## config.mk

```make
export PLATFORM = asap7
export DESIGN_NAME = serial_adder
export DESIGN_NICKNAME = d
export VERILOG_FILES = /design/src/rtl/serial_adder.sv
export SDC_FILE = /design/constraint.sdc
export NUM_CORES = 1
export LEC_CHECK = 0
export BUFFER_PORTS_ARGS = -buffer_cell BUFx2_ASAP7_75t_R
export CAP_MARGIN = 40
export CORE_AREA = 1 1 8.8 9
export CORNER = BC
export DETAILED_ROUTE_END_ITERATION = 12
export DIE_AREA = 0 0 9.8 10
export PLACE_DENSITY_LB_ADDON = 0.1
export SETUP_SLACK_MARGIN = 30.0
export SYNTH_ARGS = -nofsm -noshare
export SYNTH_HDL_FRONTEND = slang
export SYNTH_SLANG_ARGS = --single-unit
```

## constraint.sdc

```tcl
# times in ps, capacitances in fF
create_clock -name clk_i -period 295 [get_ports clk_i]
set_input_delay 44.25 -clock clk_i [delete_from_list [all_inputs] [get_ports clk_i]]
set_output_delay 44.25 -clock clk_i [all_outputs]
set_load 2 [all_outputs]
```

## src/rtl/serial_adder.sv

```systemverilog
// Bit-serial adder: loads two WIDTH-bit operands on start, adds them LSB-first
// one bit per clock through a single registered carry, then reports the sum,
// unsigned carry-out and signed overflow with a one-cycle done pulse.
module serial_adder #(
    parameter int unsigned WIDTH = 8
) (
    input  logic             clk_i,
    input  logic             rst_i,
    input  logic             start_i,
    input  logic [WIDTH-1:0] a_i,
    input  logic [WIDTH-1:0] b_i,
    input  logic             cin_i,
    output logic             busy_o,
    output logic             done_o,
    output logic [WIDTH-1:0] s_o,
    output logic             cout_o,
    output logic             ovf_o
);

    // Counter holds 0..WIDTH so it never wraps inside an operation
    localparam int unsigned CW = $clog2(WIDTH) + 1;

    typedef enum logic [1:0] {
        ST_IDLE = 2'd0,
        ST_RUN  = 2'd1,
        ST_FIN  = 2'd2
    } state_t;

    state_t           state_q, state_d;
    logic [WIDTH-1:0] a_q, a_d;
    logic [WIDTH-1:0] b_q, b_d;
    logic [WIDTH-1:0] acc_q, acc_d;
    logic             c_q, c_d;
    logic [CW-1:0]    cnt_q, cnt_d;
    logic [WIDTH-1:0] s_q, s_d;
    logic             cout_q, cout_d;
    logic             ovf_q, ovf_d;
    logic             busy_q, busy_d;
    logic             done_q, done_d;

    logic             sum_bit;
    logic             carry_nxt;
    logic             last_bit;

    // One full-adder slice on the current LSBs and the stored carry
    always_comb begin
        sum_bit   = a_q[0] ^ b_q[0] ^ c_q;
        carry_nxt = (a_q[0] & b_q[0]) | (a_q[0] & c_q) | (b_q[0] & c_q);
        last_bit  = (cnt_q == CW'(WIDTH - 1));
    end

    // Next-state, datapath shifting and result capture
    always_comb begin
        state_d = state_q;
        a_d     = a_q;
        b_d     = b_q;
        acc_d   = acc_q;
        c_d     = c_q;
        cnt_d   = cnt_q;
        s_d     = s_q;
        cout_d  = cout_q;
        ovf_d   = ovf_q;

        unique case (state_q)
            ST_IDLE, ST_FIN: begin
                state_d = ST_IDLE;
                if (start_i) begin
                    a_d     = a_i;
                    b_d     = b_i;
                    c_d     = cin_i;
                    cnt_d   = '0;
                    state_d = ST_RUN;
                end
            end
            ST_RUN: begin
                a_d   = a_q >> 1;
                b_d   = b_q >> 1;
                c_d   = carry_nxt;
                acc_d = {sum_bit, acc_q[WIDTH-1:1]};
                cnt_d = cnt_q + CW'(1);
                if (last_bit) begin
                    s_d     = {sum_bit, acc_q[WIDTH-1:1]};
                    cout_d  = carry_nxt;
                    // c_q is the carry entering the MSB on this final step
                    ovf_d   = c_q ^ carry_nxt;
                    state_d = ST_FIN;
                end
            end
            default: state_d = ST_IDLE;
        endcase

        busy_d = (state_d == ST_RUN);
        done_d = (state_d == ST_FIN);
    end

    // State and datapath registers, cleared asynchronously
    always_ff @(posedge clk_i or posedge rst_i) begin
        if (rst_i) begin
            state_q <= ST_IDLE;
            a_q     <= '0;
            b_q     <= '0;
            acc_q   <= '0;
            c_q     <= 1'b0;
            cnt_q   <= '0;
            s_q     <= '0;
            cout_q  <= 1'b0;
            ovf_q   <= 1'b0;
            busy_q  <= 1'b0;
            done_q  <= 1'b0;
        end else begin
            state_q <= state_d;
            a_q     <= a_d;
            b_q     <= b_d;
            acc_q   <= acc_d;
            c_q     <= c_d;
            cnt_q   <= cnt_d;
            s_q     <= s_d;
            cout_q  <= cout_d;
            ovf_q   <= ovf_d;
            busy_q  <= busy_d;
            done_q  <= done_d;
        end
    end

    assign busy_o = busy_q;
    assign done_o = done_q;
    assign s_o    = s_q;
    assign cout_o = cout_q;
    assign ovf_o  = ovf_q;

endmodule

```

==> impl_metrics.json, run 1 <==
{
  "wire_per_inst_um": 1.635,
  "status": "finished clean",
  "routed-via-count": 1914,
  "place_ws_ps": 111.9,
  "critPathCaptureType": "output pin",
  "drt_iter0_drc": 44,
  "syn_inst": 183,
  "synth_area_leader_cell": "DFFASRHQNx1",
  "clock_skew_ps": 3.764,
  "worstSetupStartpointType": "register",
  "rrSetupSlack_ps": 110,
  "synth_seq_cells": 40,
  "layout-drive-gt1-share_pct": 28.92,
  "drv_cap": 0,
  "vdd_drop_max_v": 0.005200,
  "grt_overflow": 0,
  "ys_types": 27,
  "grt_setup_unrepaired": "false",
  "worst_ep_required_time_ps": 251,
  "ys_async_sr_fraction_pct": 100.0,
  "clock.fmax_mhz": 4789,
  "cp_cell_sequence": "INVx2 -> BUFx2",
  "m4_usage_pct": 2.013,
  "worst_slack_ps": 86.18,
  "drc": 0,
  "die_area_um2": 98.00,
  "ctsHoldBuffers": 0,
  "portBuffers": 31,
  "min_path_type": "in2reg",
  "final_hold_viol_count": 0,
  "slew-limit-headroom_pct": 59.56,
  "fin_crit_ps": 208.8,
  "globalRoutem2Util_pct": 15.11,
  "tns_ps": 0,
  "grt_pass1_vias": 1879,
  "clk_path_buf_depth": 2,
  "grt_pass1_wl_um": 840,
  "critPathTopFamily": "flip-flops",
  "worstPathMaxFanout": 20,
  "drtPass1Iterations": 4,
  "postCtsSetupBuffers": 0,
  "use_m3_pct": 13.19,
  "synth.top_cells.by_count": "INVx1, DFFASRHQNx1, OA21x2",
  "nFillCells": 320,
  "ant_nets": 0,
  "cts_resized": 0,
  "timing.final.crit_share_pct": 70.79,
  "dp_hpwl_um": 349.5,
  "core_area_um2": 60.46,
  "setup_viol": 0,
  "grt.busiest_layer": "M2",
  "yosys_warnings": 1,
  "start_util_pct": 47.19,
  "die_y_um": 10,
  "cts_tree": "built",
  "fp-row-count": 29,
  "clkSinkCount": 40,
  "cp.buffers_inverters": 2,
  "synth_area_um2": 28.53,
  "powerDensity_nw_per_um2": 29780,
  "root_buffer": "BUFx2",
  "critPathKind": "reg2out",
  "syn_area_per_cell_um2": 0.1559,
  "syn_to_final_growth_pct": 18.65,
  "h-tree-depth": 2,
  "slowest_delay_ps": 65,
  "via_per_inst": 6.235,
  "clk_pin_slew_ps": 28,
  "cp.arrival_ps": 165,
  "grt_max_degree": 36,
  "fp.dieW_um": 9.800,
  "antenna_cells": 0,
  "synth_top_area_share_pct": 53.14,
  "synthFlopType": "DFFASRHQNx1",
  "drv_slew": 0,
  "crit_slowest_cell": "DFFASRHQNx1",
  "synth_area_leaders": "DFFASRHQNx1, AO221x1, OA21x2",
  "gp_congestion": 0.5519,
  "ios": 32,
  "drt_wl_total_um": 502,
  "yosysSeqAreaShare_pct": 53.14,
  "cts-buffers-inserted": 5,
  "clk_latency_ps": 39,
  "worst_pin_slew_ps": 129.4,
  "fin_nets": 269,
  "fin_area_um2": 33.85,
  "leakagePower_uw": 0.01404,
  "yosysMostFrequentCell": "INVx1",
  "track_usage_pct": 6.661,
  "place_area_um2": 32.85
}
[report_power, final]
group / internal, µW / total [µW] / switching, µW / leakage, µW
clock: 83.9 / 150 / 66.1 / 0.000826
combinational: 227 / 471 / 244 / 0.00853
sequential: 344 / 388 / 43.3 / 0.00468
total: 655 / 1010 / 354 / 0.0140
[cell usage in the layout, fill, tap and decap left out, drive strengths merged]
cell type | synthesis | routed
AO21 | 3 | 3
AO31 | 2 | 2
OA21 | 18 | 18
OA211 | 1 | 1
INV | 43 | 43
AND5 | 1 | 1
AND3 | 17 | 17
AO32 | 2 | 2
OR3 | 9 | 9
OA31 | 1 | 1
OR5 | 10 | 10
TIEHI | 1 | 40
NOR2 | 1 | 1
AND2 | 2 | 2
DFFASRHQN | 40 | 40
NAND2 | 1 | 1
AO221 | 15 | 15
BUF | 14 | 41
FA | 1 | 1
XOR2 | 1 | 1
[worst register-to-register path, delay by kind of cell, from the launching register on]
kind                   cells  stage delay, ps
AOI/OAI and AO/OA          2              72
buffers and inverters      1              35
DFF                        1              65
[cells by family (layout without fill, tap and decap cells)]
logic type | after synthesis | after routing | synth area share (%)
other | 1 | 40 | 0.1533
and+or+nand+nor | 41 | 41 | 14.72
DFF | 40 | 40 | 53.14
xor gates and xnor gates | 1 | 1 | 0.5621
adders and majority gates | 1 | 1 | 0.7154
buffers and inverters | 57 | 84 | 12.06
AOI/OAI and AO/OA | 42 | 42 | 18.65
[layer usage]
| layer | share of wire (%) | up-vias | routed length, µm |
|---|---|---|---|
| M1 | - | 717 | - |
| M2 | 40 | 1075 | 202 |
| M3 | 48 | 91 | 242 |
| M4 | 7.0 | 31 | 35 |
| M5 | 4.2 | 0 | 21 |
| M6 | 0 | 0 | 0 |
| M7 | 0 | - | 0 |
[registers in the layout (all words and copies together), names as in the netlist]
name / cells
ovf_o: 1
busy_o: 1
cnt_q: 4
a_q: 8
s_o: 8
done_o: 1
b_q: 8
cout_o: 1
c_q: 1
acc_q: 7
[per-stage QoR]
step	hold slack, ps	power (µW)	utilization, %	cells
floorplan	45.14	825.8	-	222
global placement	45.87	861.4	54.33	299
detailed placement	46.33	866.6	54.33	299
CTS	16.41	1013	55.99	307
global route	13.91	1047	55.99	307
finish	16.52	1008	55.99	307
[worst paths after layout]
check | start | to | depth (start not counted)
max in group asynchronous | rst_i | a_q[6] | 3
setup reg to reg | done_o | a_q[2] | 3
min in group asynchronous | rst_i | b_q[4] | 2
setup / recovery | done_o | done_o | 2
hold / removal | b_i[7] | b_q[7] | 2
hold reg to reg | b_q[7] | b_q[7] | 2
[layout make-up]
cell class | count | area [µm²] | area share, %
well taps | 58 | 1.691 | 4.996
tie cells | 40 | 1.750 | 5.168
clock buffers | 8 | 1.006 | 2.972
multi-input cells | 85 | 9.885 | 29.20
repair buffers | 33 | 2.435 | 7.192
inverters | 43 | 1.925 | 5.685
flip-flops and latches | 40 | 15.16 | 44.79
No activity file was read; power rests on OpenSTA's default activity.
==> run 2: changes to the inputs <==
==> constraint.sdc (replaced) <==
# times in ps, capacitances in fF
create_clock -name clk_i -period 215 [get_ports clk_i]
set_input_delay 32.25 -clock clk_i [delete_from_list [all_inputs] [get_ports clk_i]]
set_output_delay 32.25 -clock clk_i [all_outputs]
set_load 2 [all_outputs]
==> impl_metrics.json, run 2 (same netlist as run 1, synthesis figures left out) <==
{
  "status": "finished clean",
  "grt_pass1_vias": 1761,
  "fin_nets": 271,
  "rr_worst_depth": 3,
  "cp.arrival_ps": 144,
  "final_hold_viol_count": 0,
  "clock_skew_ps": 3.632,
  "die_area_um2": 98.00,
  "worstSetupStartpointType": "register",
  "holdPathEnd": "b_q[7]",
  "root_buffer": "BUFx2",
  "die_y_um": 10,
  "cp.buffers_inverters": 3,
  "portBuffers": 31,
  "finalNonFillerCells": 309,
  "ios": 32,
  "clkSinkCount": 40,
  "via_per_inst": 6.408,
  "worstPathMaxFanout": 19,
  "slew-limit-headroom_pct": 71.64,
  "tns_ps": 0,
  "syn_to_final_growth_pct": 18.55,
  "cp_cell_sequence": "INVx2 -> BUFx3 -> BUFx2",
  "vdd_drop_max_v": 0.007657,
  "final_common_cell": "INVx1",
  "fp-row-count": 29,
  "grt_setup_unrepaired": "false",
  "setup_viol": 0,
  "critPathTopFamily": "buffers and inverters",
  "drt_iter0_drc": 82,
  "drv_cap": 0,
  "drv_slew": 0,
  "core_area_um2": 60.46,
  "clkPwrFrac_pct": 12.1,
  "drt_wl_total_um": 496,
  "power.internal_uw": 858.3,
  "drtPass1Iterations": 4,
  "cts_tree": "built",
  "timing.final.crit_share_pct": 81.93,
  "powerDensity_nw_per_um2": 39820,
  "critPathCaptureType": "output pin",
  "routed-via-count": 1980,
  "final_util_pct": 55.94,
  "grt_max_degree": 35,
  "critPathKind": "reg2out",
  "worst_ep_required_time_ps": 183,
  "layout-drive-gt1-share_pct": 29.48,
  "track_usage_pct": 6.513,
  "hold_depth": 2,
  "crit_slowest_cell": "DFFASRHQNx1",
  "swShare_pct": 36.27,
  "total_power_uw": 1347,
  "pwr-share-seq_pct": 39.4,
  "leakagePower_uw": 0.01406,
  "hold_slack_ps": 4.463,
  "clk_path_buf_depth": 2,
  "ant_nets": 0,
  "grt_pass1_wl_um": 815,
  "start_util_pct": 47.19,
  "dp_hpwl_um": 336.4,
  "clock.fmax_mhz": 5677,
  "nFillCells": 343,
  "worstReg2RegStart": "busy_o",
  "worst_pin_slew_ps": 90.76,
  "grt_overflow": 0,
  "switchingPower_uw": 488.6,
  "dp_cells": 300,
  "fin_crit_ps": 176.2,
  "hp-start": "b_i[7]",
  "slowest_delay_ps": 50,
  "r2r-end": "b_q[6]",
  "cts-buffers-inserted": 5,
  "h-tree-depth": 2,
  "clk_latency_ps": 40,
  "drc": 0,
  "gp_congestion": 0.5529,
  "p_comb_share_pct": 48.5,
  "clk_pin_slew_ps": 28,
  "rrSetupSlack_ps": 48,
  "wire_per_inst_um": 1.605,
  "layout_common_cells": "INVx1, DFFASRHQNx1, TIEHIx1, BUFx2, OA21x2",
  "antenna_cells": 0,
  "min_path_type": "in2reg",
  "fp.dieW_um": 9.800
}
-- run 2: cell types whose count changed in the layout (fill, tap and decap cells not counted) --
cell / change
BUFx12: -1
BUFx6f: +1
BUFx3: +1
BUFx8: -1
INVx3: +1
BUFx2: +1
-- run 2: how the worst max path moves through the flow --
stage | depth (start not counted) | startpoint | end | slack, ps
6_report | 3 | done_o | done_o | 39
5_1_grt | 3 | done_o | done_o | 32
4_1_cts | 3 | done_o | done_o | 38
3_5_place_dp | 3 | busy_o | a_q[5] | 52
3_3_place_gp | 3 | busy_o | b_q[1] | 55
2_1_floorplan | 4 | busy_o | a_q[4] | 64
-- run 2: per-layer routing --
layer,vias to the layer above,track usage [%],wire [µm]
M5,0,2.056,20
M1,721,-,-
M6,0,0,0
M3,107,11.86,227
M2,1120,15.82,208
M7,-,0,0
M4,32,2.260,39
-- run 2: timing repair --
action	4_1_cts	5_1_grt
hold buffers	0	0
setup buffers	1	0
resized for setup	0	0
setup endpoints to repair	1	0
-- run 2: layout make-up --
cell class	instances	area (µm²)	area share, %
Clock inverter	1	0.07290	0.2155
Multi-Input combinational cell	85	9.885	29.22
Tie cell	40	1.750	5.172
Tap cell	58	1.691	5.000
Inverter	43	1.925	5.690
Sequential cell	40	15.16	44.83
Timing Repair Buffer	35	2.668	7.888
Clock buffer	7	0.6707	1.983
-- run 2: power groups by stage --
stage / sequential, µW / combinational [µW] / clock (µW)
final: 530 / 654 / 163
after global routing: 537 / 689 / 172
after CTS: 531 / 656 / 166
after detailed placement: 542 / 650 / 0
after global placement: 541 / 646 / 0
after floorplan: 535 / 598 / 0
-- run 2: metrics by stage --
step | instance area (µm²) | worst slack [ps]
after floorplan | 30.24 | 63.76
after global placement | 32.99 | 54.91
after detailed placement | 32.99 | 52.29
after CTS | 33.83 | 38.28
after global routing | 33.83 | 32.18
final | 33.83 | 38.85
==> run 3: changes to the inputs <==
==> constraint.sdc (replaced) <==
# times in ps, capacitances in fF
create_clock -name clk_i -period 170 [get_ports clk_i]
set_input_delay 25.5 -clock clk_i [delete_from_list [all_inputs] [get_ports clk_i]]
set_output_delay 25.5 -clock clk_i [all_outputs]
set_load 2 [all_outputs]
==> impl_metrics.json, run 3 (same netlist as run 1, synthesis figures left out) <==
{
  "track_usage_pct": 7.307,
  "wl_m3_um": 291,
  "clock.fmax_mhz": 6624,
  "cts-buffers-inserted": 5,
  "fin_nets": 301,
  "grt_max_degree": 41,
  "ios": 32,
  "slowest_delay_ps": 51,
  "clock_skew_ps": 3.452,
  "status": "finished clean",
  "clk_latency_ps": 39,
  "grt_pass1_wl_um": 913,
  "syn_to_final_growth_pct": 31.99,
  "critPathCaptureType": "output pin",
  "vdd_drop_max_v": 0.01073,
  "swShare_pct": 35.47,
  "multi_input_area_um2": 11.05,
  "rrSetupSlack_ps": 20,
  "start_util_pct": 47.19,
  "nFillCells": 332,
  "powerDensity_nw_per_um2": 51830,
  "cts_tree": "built",
  "core_area_um2": 60.46,
  "seqCellArea_um2": 15.16,
  "fp-row-count": 29,
  "final_hold_viol_count": 0,
  "root_buffer": "BUFx2",
  "pwr-share-seq_pct": 34.5,
  "p_comb_share_pct": 55.7,
  "rr_worst_depth": 5,
  "drv_slew": 0,
  "drt-m2-wl_um": 207,
  "worstReg2RegStart": "c_q",
  "clk_pin_slew_ps": 27,
  "grt_pass1_vias": 1960,
  "critPathKind": "reg2out",
  "slew-limit-headroom_pct": 81.68,
  "drtPass1Iterations": 4,
  "clkPwrFrac_pct": 9.9,
  "cp.arrival_ps": 125,
  "antenna_cells": 0,
  "via_per_inst": 6.378,
  "place_ws_ps": 14.90,
  "r2r-end": "ovf_o",
  "drc": 0,
  "cp_cell_sequence": "INVx2 -> BUFx6f -> BUFx6f",
  "crit_start": "done_o",
  "setup_viol": 0,
  "layout-drive-gt1-share_pct": 38.08,
  "worst_ep_required_time_ps": 145,
  "grt_overflow": 0,
  "power.internal_uw": 1259,
  "worst_pin_slew_ps": 58.62,
  "ant_nets": 0,
  "die_y_um": 10,
  "wl_m4_um": 56,
  "h-tree-depth": 2,
  "fin_crit_ps": 151.0,
  "drv_cap": 0,
  "wire_per_inst_um": 1.676,
  "dp_hpwl_um": 325.1,
  "clkSinkCount": 40,
  "switchingPower_uw": 692.3,
  "clk_path_buf_depth": 2,
  "worst_path_most_repeated_cell": "BUFx6f",
  "portBuffers": 31,
  "layout_common_cells": "DFFASRHQNx1, TIEHIx1, INVx1, BUFx2, OA21x2",
  "routed-via-count": 2162,
  "timing.final.crit_share_pct": 88.81,
  "leakagePower_uw": 0.01807,
  "grt_setup_unrepaired": "true",
  "worstSetupStartpointType": "register",
  "gp_congestion": 0.5075,
  "crit_end": "done_o",
  "min_path_type": "in2async",
  "crit_slowest_cell": "DFFASRHQNx1",
  "fp.dieW_um": 9.800,
  "worstPathMaxFanout": 2,
  "drt_iter0_drc": 59,
  "worst_slack_ps": 19.02,
  "die_area_um2": 98.00,
  "tns_ps": 0,
  "drt_wl_total_um": 568
}
==> run 3: worst max-delay path: cells and delay by family (launching register included) <==
kind | cells | cell delay (ps)
flops | 1 | 51
buf+inv | 3 | 35
==> run 3: layer usage <==
metal / part of all wire (%) / vias to the layer above / track usage, %
M6: 0 / 0 / 0
M4: 9.9 / 21 / 2.547
M1: - / 796 / -
M5: 2.3 / 0 / 1.662
M2: 36 / 1197 / 15.71
M3: 51 / 148 / 15.51
M7: 0 / - / 0
==> run 3: layout make-up <==
| class | count | share of cell area (%) |
|---|---|---|
| well taps | 58 | 4.491 |
| flip-flops and latches | 40 | 40.26 |
| inverters | 43 | 5.226 |
| clock buffers | 8 | 1.820 |
| multi-input cells | 93 | 29.35 |
| repair buffers | 57 | 14.21 |
| tie cells | 40 | 4.646 |
==> run 3: worst min path at each step <==
stage	start	end
global placement	b_i[7]	b_q[7]
finish	rst_i	s_o[1]
global route	rst_i	s_o[1]
floorplan	a_i[7]	a_q[7]
detailed placement	b_i[7]	b_q[7]
CTS	rst_i	s_o[1]
==> run 3: power by group through the flow <==
stage               combinational, µW  sequential, µW  clock [µW]
floorplan                         772             678           0
CTS                              1050             670         194
global route                     1130             680         201
global placement                  831             683           0
finish                           1090             673         193
detailed placement                834             685           0
==> run 3: per-stage QoR <==
step	hold slack [ps]	util (%)	instances	total power (µW)	cell area, µm²
after floorplan	30.87	-	222	1450	30.49
after global placement	42.57	55.12	303	1514	33.33
after detailed placement	42.82	55.12	303	1519	33.33
after CTS	4.311	61.51	336	1914	37.19
after global routing	3.393	62.29	339	2011	37.66
final	1.446	62.29	339	1952	37.66
==> run 3: what timing repair did <==
item / CTS / global route
pin swaps: 15 / 7
endpoints found under the hold margin: 2 / 0
gates cloned: 8 / 0
resized for setup: 18 / 6
hold buffers: 2 / 0
endpoints found under the setup margin: 41 / 40
setup buffers: 15 / 3
